===== config.mk =====
export PLATFORM = ihp-sg13g2
export DESIGN_NAME = order_fetch_cache
export DESIGN_NICKNAME = d
export VERILOG_FILES = /design/src/rtl/order_fetch_cache.sv
export SDC_FILE = /design/constraint.sdc
export NUM_CORES = 2
export LEC_CHECK = 0
export ABC_AREA = 0
export BUFFER_PORTS_ARGS = -buffer_cell sg13g2_buf_2
export CELL_PAD_IN_SITES_DETAIL_PLACEMENT = 0
export CELL_PAD_IN_SITES_GLOBAL_PLACEMENT = 1
export CORE_MARGIN = 25
export CORE_UTILIZATION = 40
export CTS_BUF_LIST = sg13g2_buf_8
export CTS_CLUSTER_DIAMETER = 40
export DETAILED_ROUTE_END_ITERATION = 12
export PLACE_DENSITY_LB_ADDON = 0.08
export SYNTH_ARGS = -nofsm -noshare
export SYNTH_HDL_FRONTEND = slang
export SYNTH_SLANG_ARGS = --single-unit

===== constraint.sdc =====
create_clock -name clk -period 7.71 [get_ports clk]
set_clock_uncertainty 0.15 [all_clocks]
set_input_delay 1.542 -clock clk [delete_from_list [all_inputs] [get_ports clk]]
set_output_delay 1.542 -clock clk [all_outputs]
set_load 0.02 [all_outputs]

===== src/rtl/order_fetch_cache.sv =====
// order_fetch_cache: direct-mapped, read-only instruction cache for the 023A fetch port.
//
// Hits return the instruction word combinationally from order_address. A miss
// fetches the whole line from memory over a registered req/ack bus, one word per
// beat, starting at offset 0. flush invalidates every line; a fill in flight still
// runs to completion but leaves its line invalid.
//
// Optional build macro: ORDER_CACHE_STATS_EN adds 32-bit hit/miss counters.
// Without it hit_count/miss_count are tied to 0.
//
// Ports:
//   clk, rst_n       clock, asynchronous active-low reset
//   order_address    core fetch address (bits [1:0] ignored)
//   order_bus        instruction word, 0 unless order_read_cplt
//   order_read_cplt  order_bus valid for the current order_address
//   flush            single-cycle pulse, invalidates all lines
//   mem_req/mem_addr registered memory read request and word address
//   mem_rdata        memory read data, valid with mem_ack
//   mem_ack          beat accept; ignored while mem_req=0
//   hit_count        hit counter
//   miss_count       miss counter
module order_fetch_cache #(
  parameter int unsigned LINE_WORDS = 4,
  parameter int unsigned LINES      = 16
) (
  input  logic        clk,
  input  logic        rst_n,
  input  logic [31:0] order_address,
  output logic [31:0] order_bus,
  output logic        order_read_cplt,
  input  logic        flush,
  output logic        mem_req,
  output logic [31:0] mem_addr,
  input  logic [31:0] mem_rdata,
  input  logic        mem_ack,
  output logic [31:0] hit_count,
  output logic [31:0] miss_count
);

  localparam int unsigned OB = $clog2(LINE_WORDS);
  localparam int unsigned IB = $clog2(LINES);
  localparam int unsigned TW = 32 - 2 - OB - IB;

  typedef enum logic [0:0] {StIdle, StFill} state_e;

  logic [OB-1:0] offset;
  logic [IB-1:0] index;
  logic [TW-1:0] tag;
  logic          unused_addr_bits;

  assign offset           = order_address[2 +: OB];
  assign index            = order_address[2+OB +: IB];
  assign tag              = order_address[31 -: TW];
  assign unused_addr_bits = ^order_address[1:0];

  state_e            state_q, state_d;
  logic [LINES-1:0]  valid_q, valid_d;
  logic              mem_req_q, mem_req_d;
  logic [31:0]       mem_addr_q, mem_addr_d;
  logic [OB-1:0]     beat_q, beat_d;
  logic [IB-1:0]     fill_index_q, fill_index_d;
  logic [TW-1:0]     fill_tag_q, fill_tag_d;
  // Set by a flush seen during FILL so the completed line is not marked valid.
  logic              kill_q, kill_d;

  logic [31:0]   data_q [LINES][LINE_WORDS];
  logic [TW-1:0] tag_q  [LINES];

  logic hit, beat_ack, last_beat;

  assign hit       = (state_q == StIdle) && valid_q[index] && (tag_q[index] == tag);
  assign beat_ack  = (state_q == StFill) && mem_req_q && mem_ack;
  assign last_beat = (beat_q == OB'(LINE_WORDS - 1));

  assign order_read_cplt = hit;
  assign order_bus       = hit ? data_q[index][offset] : 32'd0;
  assign mem_req         = mem_req_q;
  assign mem_addr        = mem_addr_q;

  always_comb begin
    state_d      = state_q;
    valid_d      = flush ? '0 : valid_q;
    mem_req_d    = mem_req_q;
    mem_addr_d   = mem_addr_q;
    beat_d       = beat_q;
    fill_index_d = fill_index_q;
    fill_tag_d   = fill_tag_q;
    kill_d       = kill_q;
    unique case (state_q)
      StIdle: begin
        if (!hit) begin
          state_d      = StFill;
          mem_req_d    = 1'b1;
          mem_addr_d   = {order_address[31:2+OB], {(OB + 2){1'b0}}};
          fill_index_d = index;
          fill_tag_d   = tag;
          beat_d       = '0;
          kill_d       = 1'b0;
        end
      end
      StFill: begin
        if (flush) kill_d = 1'b1;
        if (beat_ack) begin
          if (last_beat) begin
            state_d   = StIdle;
            mem_req_d = 1'b0;
            beat_d    = '0;
            // A flush on this same edge also wins over the fill.
            if (!(kill_q || flush)) valid_d[fill_index_q] = 1'b1;
          end else begin
            beat_d     = beat_q + 1'b1;
            mem_addr_d = mem_addr_q + 32'd4;
          end
        end
      end
      default: state_d = StIdle;
    endcase
  end

  always_ff @(posedge clk or negedge rst_n) begin
    if (!rst_n) begin
      state_q      <= StIdle;
      valid_q      <= '0;
      mem_req_q    <= 1'b0;
      mem_addr_q   <= 32'd0;
      beat_q       <= '0;
      fill_index_q <= '0;
      fill_tag_q   <= '0;
      kill_q       <= 1'b0;
    end else begin
      state_q      <= state_d;
      valid_q      <= valid_d;
      mem_req_q    <= mem_req_d;
      mem_addr_q   <= mem_addr_d;
      beat_q       <= beat_d;
      fill_index_q <= fill_index_d;
      fill_tag_q   <= fill_tag_d;
      kill_q       <= kill_d;
    end
  end

  // Storage arrays are not reset; valid_q guards every read.
  always_ff @(posedge clk) begin
    if (beat_ack) begin
      data_q[fill_index_q][beat_q] <= mem_rdata;
      if (last_beat) tag_q[fill_index_q] <= fill_tag_q;
    end
  end

`ifdef ORDER_CACHE_STATS_EN
  logic        miss_start;
  logic [31:0] hit_cnt_q, miss_cnt_q;

  assign miss_start = (state_q == StIdle) && !hit;

  always_ff @(posedge clk or negedge rst_n) begin
    if (!rst_n) begin
      hit_cnt_q  <= 32'd0;
      miss_cnt_q <= 32'd0;
    end else begin
      if (hit)        hit_cnt_q  <= hit_cnt_q + 32'd1;
      if (miss_start) miss_cnt_q <= miss_cnt_q + 32'd1;
    end
  end

  assign hit_count  = hit_cnt_q;
  assign miss_count = miss_cnt_q;
`else
  assign hit_count  = 32'd0;
  assign miss_count = 32'd0;
`endif

endmodule


# Yosys cells after proc, flatten, opt, wreduce, memory -nomap -nowiden
# Memories as Yosys holds them, arrays and structs flattened.
# Index checks and enable logic that the tools add are counted.
[word_totals]
regBits = 81
ramBits = 2432
output_inout_bits = 130
memories = 2
[op_classes]
n_addsub = 2
n_lt_le_gt_ge = 6
n_eq_ne = 7
muxes = 39
bitwise_logic = 5
reduce_logical = 12
[memory_table]
columns = ["memory", "words", "word_bits", "read_ports", "rd_clocked_by_memory_dff", "wr", "line_no", "source"]
rows = [
  ["data_q", 16, 128, 1, 0, 1, "66", "logic [31:0] data_q [LINES][LINE_WORDS];"],
  ["tag_q", 16, 24, 1, 0, 1, "67", "logic [TW-1:0] tag_q [LINES];"],
]
[op_table]
columns = ["op", "n"]
rows = [
  ["32-bit two-way mux", 7],
  ["128-bit two-way mux", 1],
  ["16-bit two-way mux", 5],
  ["32-bit binary-select mux with 2-bit select", 1],
  ["32-bit demux with 2-bit select", 1],
  ["32-bit one-hot mux with 2 select lines", 1],
  ["32-bit by 3-bit adder with 32-bit output (second input constant)", 1],
  ["24-bit equality test", 1],
  ["16-bit OR", 1],
  ["1-bit two-way mux", 14],
  ["4-bit by 5-bit < comparator with 1-bit output (second input constant)", 2],
  ["3-bit greater-or-equal comparator (second input constant)", 2],
  ["1-bit logical AND", 6],
  ["2-bit two-way mux", 3],
  ["2-bit != test (second input constant)", 3],
  ["2-bit NOT with 3-bit output", 2],
  ["1-bit one-hot mux with 2 select lines", 3],
  ["2-bit AND reduction", 3],
  ["3-bit AND reduction", 2],
  ["1-bit binary-select mux with 4-bit select", 1],
  ["1-bit demux with 4-bit select", 1],
  ["4-bit by 1-bit greater-or-equal comparator with 1-bit output (second input constant)", 1],
  ["2-bit by 1-bit != test with 1-bit output (second input constant)", 2],
  ["2-bit one-hot mux with 2 select lines", 1],
  ["5 further kinds", 6],
]

# Depth between registers and ports, before layout
[logic_depth]
word_depth = 9
ltp_mapped = 16
ltp_nobuf = 9

# Least setup slack after synthesis
# No wires, ideal clock.
[synth_timing]
path_type = "input to output"
startpoint = "in order_address[6]"
endpoint = "out order_bus[14]"
t_arrival_ps = 3211
required_time_ps = 6018
setup_slack_ps = 2807
stages = 12
path_buffers = 5
cell_sequence = "buf_8 > buf_2 > mux4_1 > mux4_1 > xnor2_1 > nor4_1 > nand3_1 > or3_1 > buf_4 > buf_2 > buf_2 > nor2_1"
[synth_via]
elab_chain_cells = 5
[synth_lines]
columns = ["element", "line_no", "source"]
rows = [
  ["from (decl)", "28", "input logic [31:0] order_address,"],
  ["memory 16 x 128 bit or 1-bit binary-select mux with 4-bit select (tied branches)", "--", ""],
  ["32-bit binary-select mux with 2-bit select or 1-bit two-way mux (tied branches)", "76, 71", ""],
  ["32-bit two-way mux (not written as such) or 1-bit logical AND (tied branches) (2 in series)", "76, 71", ""],
  ["32-bit two-way mux *", "76", "assign order_bus = hit ? data_q[index][offset] : 32'd0;"],
  ["to (decl)", "29", "output logic [31:0] order_bus,"],
]
# Mark *: on every way between the ends. The rest lies on a longest branch, timed or not. The select of a mux whose other input is x is not followed.

# Worst setup path in the final report
[layout_timing]
startpoint = "in order_address[6]"
endpoint = "out order_bus[6]"
# The elaborated chain is that of the path after synthesis.

==> reports/summary.txt <==
Status -> complete, but fails checks
Failing checks -> max-fanout violations
Yosys top cell by area -> dfrbpq_1
# resized after CTS -> 0
Critical path's top delay family -> buffers and inverters
Vias in the first global route -> 74500
R2R setup slack -> 4.13 ns
Area growth syn-to-layout -> 20.8%
Chip width -> 775 µm
Leakage -> 18400 nW
Slowest CP cell -> buf_1
CTS Hold Bufs -> 0
Netlist area before placement -> 0.210 mm²
RD Place Congestion -> 0.468
Total Nets Final -> 10900
Final-report max-slew violation count -> 0
R2r endpoint -> data_q[11][68]$_DFFE_PP_
Via count -> 66400
MaxCap Viol Count -> 0
First-pass GRT wire length -> 666 mm
Detail Placement HPWL -> 344 mm
#FFs+latches synth -> 2511
Worst EP required -> 6.02 ns
Post-synth top cells -> mux2_1 (2529), dfrbpq_1 (2511), buf_1 (775)
Crit-path cells -> buf_2, buf_4, buf_4, buf_2, buf_1, buf_1, buf_1, buf_1, mux4_1, mux4_1, mux4_1, nor2b_1, buf_2
Die footprint -> 0.600 mm²
Worst Hold Class -> reg2reg
Crit path time final -> 6.53 ns
Fmax -> 153 MHz
Post-Syn Instances -> 7309
Hold depth -> 2
Worst Hold Launch -> kill_q$_DFFE_PN0P_
CTS H-tree depth -> 7
Slew HR -> 30.8%
CTS tree -> done
Count leader, synth -> mux2_1
Clk slew on worst S/H paths -> 0.03 ns
Post-synthesis simple-gate area fraction -> 1.29%
Vias per inst -> 5.89
XOR/XNOR Fraction of Synth Area -> 0.331%
Final hold viol count -> 0
# DRC -> 0
Critical path class -> in2out
Core area -> 0.523 mm²
CP Capture Type -> output port
Mux share of post-synthesis cell area -> 35.4%
Fin crit share -> 84.8%
Worst reg-to-reg path cell count -> 7
Root Driver -> buf_8
Final Non-Filler Cells -> 11300
CP max FO -> 8
Port Buffer Count -> 129
Final setup violation count -> 0
Initial DRC Count -> 2345
Die height -> 775 µm
Sequential area share after synthesis -> 58.5%
Clk buf depth -> 5
CTS Buf Count -> 777
DR pass1 iterations -> 6
Share of the synthesized area in the top cell type -> 58.5%
Largest net degree at the start of global routing -> 17
Initial cell density of the core -> 40.2%
Synth area leaders -> dfrbpq_1 (59%), mux2_1 (22%), mux4_1 (14%)
WP data arrival -> 4.84 ns
Hold-critical path endpoint -> kill_q$_DFFE_PN0P_
Buffers plus inverters on the worst setup path -> 9
RSZ-0062 raised after global routing -> false
Main combinational cell family by area after synthesis -> multiplexers
TNS Setup -> 0 ns
Skew-Pair Late Insertion Delay -> 0.61 ns
Initial antenna violation count -> 10
CP startpoint kind -> input pin
Layout cell share with drive strength beyond 1 -> 11.8%
Worst Max-Slew Pin Slew -> 1.74 ns
Clock Sinks -> 2511
# Taps -> 0
Top-level I/O count -> 198
Max-fanout violation count -> 5
Synth cell types -> 36
GRT Overall Usage -> 10.0%
Placed cells -> 10000
Number of buffers inserted to repair setup after CTS -> 0
Compound-Gate Fraction of Synth Area -> 0.664%
Post-synth top flop -> dfrbpq_1
Overflow after GRT -> 0
Drt total wl -> 471 mm
Mean area per synthesized cell -> 28.8 µm²
RR Startpoint -> state_q$_DFF_PN0_
Antenna Nets Post-Route -> 0
P per Cell Area -> 127 mW/mm²
CP max stage delay -> 0.42 ns
Cell mode on critical path -> buf_1
WL per Instance -> 41.8 µm
FILL cells -> 28100
# rows -> 191
Synth Warn # -> 1
Maximum vdd drop -> 2.17 mV
==> cell type report <==
type | count | area [µm²] | share of cell area (%)
Antenna cell | 9 | 49.0 | 0.0193
Tie cell | 2498 | 18100 | 7.14
Sequential cell | 2511 | 123000 | 48.5
Timing Repair Buffer | 1172 | 8960 | 3.53
Inverter | 62 | 341 | 0.134
Clock inverter | 304 | 2220 | 0.875
Multi-Input combinational cell | 3791 | 79300 | 31.2
Clock buffer | 924 | 21800 | 8.59
==> worst max-delay path by stage <==
stage	startpoint	to	slack (ns)	depth (start not counted)
6_report	order_address[6]	order_bus[6]	1.18	13
5_1_grt	order_address[5]	order_bus[8]	0.81	15
4_1_cts	order_address[5]	order_bus[8]	1.05	15
3_5_place_dp	order_address[5]	order_bus[8]	1.06	15
3_3_place_gp	order_address[5]	order_bus[8]	1.03	15
2_1_floorplan	order_address[6]	order_bus[14]	2.81	12
==> cell families after synthesis <==
kind of cell / count (synthesis)
mux: 3280
simple gates: 328
compound gates: 135
flops: 2511
xor+xnor: 48
buf+inv: 1005
other cells: 2
==> cell usage in the layout (no fill, tap or decap), types with 66 or more instances in the layout <==
cell type | netlist | routed
buf_1 | 775 | 960
buf_2 | 126 | 199
buf_8 | 14 | 924
dfrbpq_1 | 2511 | 2511
inv_1 | 60 | 172
inv_2 | 2 | 140
mux2_1 | 2529 | 2529
mux4_1 | 751 | 751
nand2_1 | 67 | 67
nor2_1 | 121 | 121
tiehi | 1 | 2432
tielo | 1 | 66
==> worst reg2reg max path, stage delays in order, from the launching register on <==
cell and delay (ns):
dfrbpq_1 0.29, and3_2 0.25, nand3_1 0.30, buf_1 0.19, buf_1 0.15, nor2_1 1.29
buf_1 0.59, mux2_1 0.25
==> stage by stage <==
step / power (mW) / cell area, µm² / hold WS (ns) / setup slack (ns) / utilization [%]
global route: 33.1 / 254000 / 0.153 / 0.808 / 48.5
finish: 32.3 / 254000 / 0.130 / 1.18 / 48.5
detailed placement: 18.7 / 230000 / 0.125 / 1.06 / 43.9
global placement: 18.7 / 230000 / 0.126 / 1.03 / 43.9
CTS: 32.3 / 254000 / 0.133 / 1.05 / 48.5
floorplan: 18.5 / 228000 / 0.111 / 2.81 / -
==> layer usage <==
metal / routed length (µm) / vias to the layer above / global-route usage, %
Metal1: - / 34700 / -
Metal3: 225000 / 385 / 17.7
Metal2: 243000 / 31300 / 22.7
Metal5: 76 / - / 0
Metal4: 3280 / 10 / 0.0412
==> sequential cells by signal (all words and copies together) (netlist names) <==
| signal | count |
|---|---|
| data_q | 2048 |
| tag_q | 384 |
| mem_addr | 30 |
| fill_tag_q | 24 |
| valid_q | 16 |
| fill_index_q | 4 |
| beat_q | 2 |
| kill_q | 1 |
| mem_req | 1 |
| state_q | 1 |
==> report_power, final <==
part / switching [mW] / total (mW) / internal (mW)
Sequential: 0.000115 / 17.6 / 17.6
Combinational: 0.502 / 0.973 / 0.470
Clock: 4.71 / 13.7 / 8.98
No activity file was read; power rests on OpenSTA's default activity.
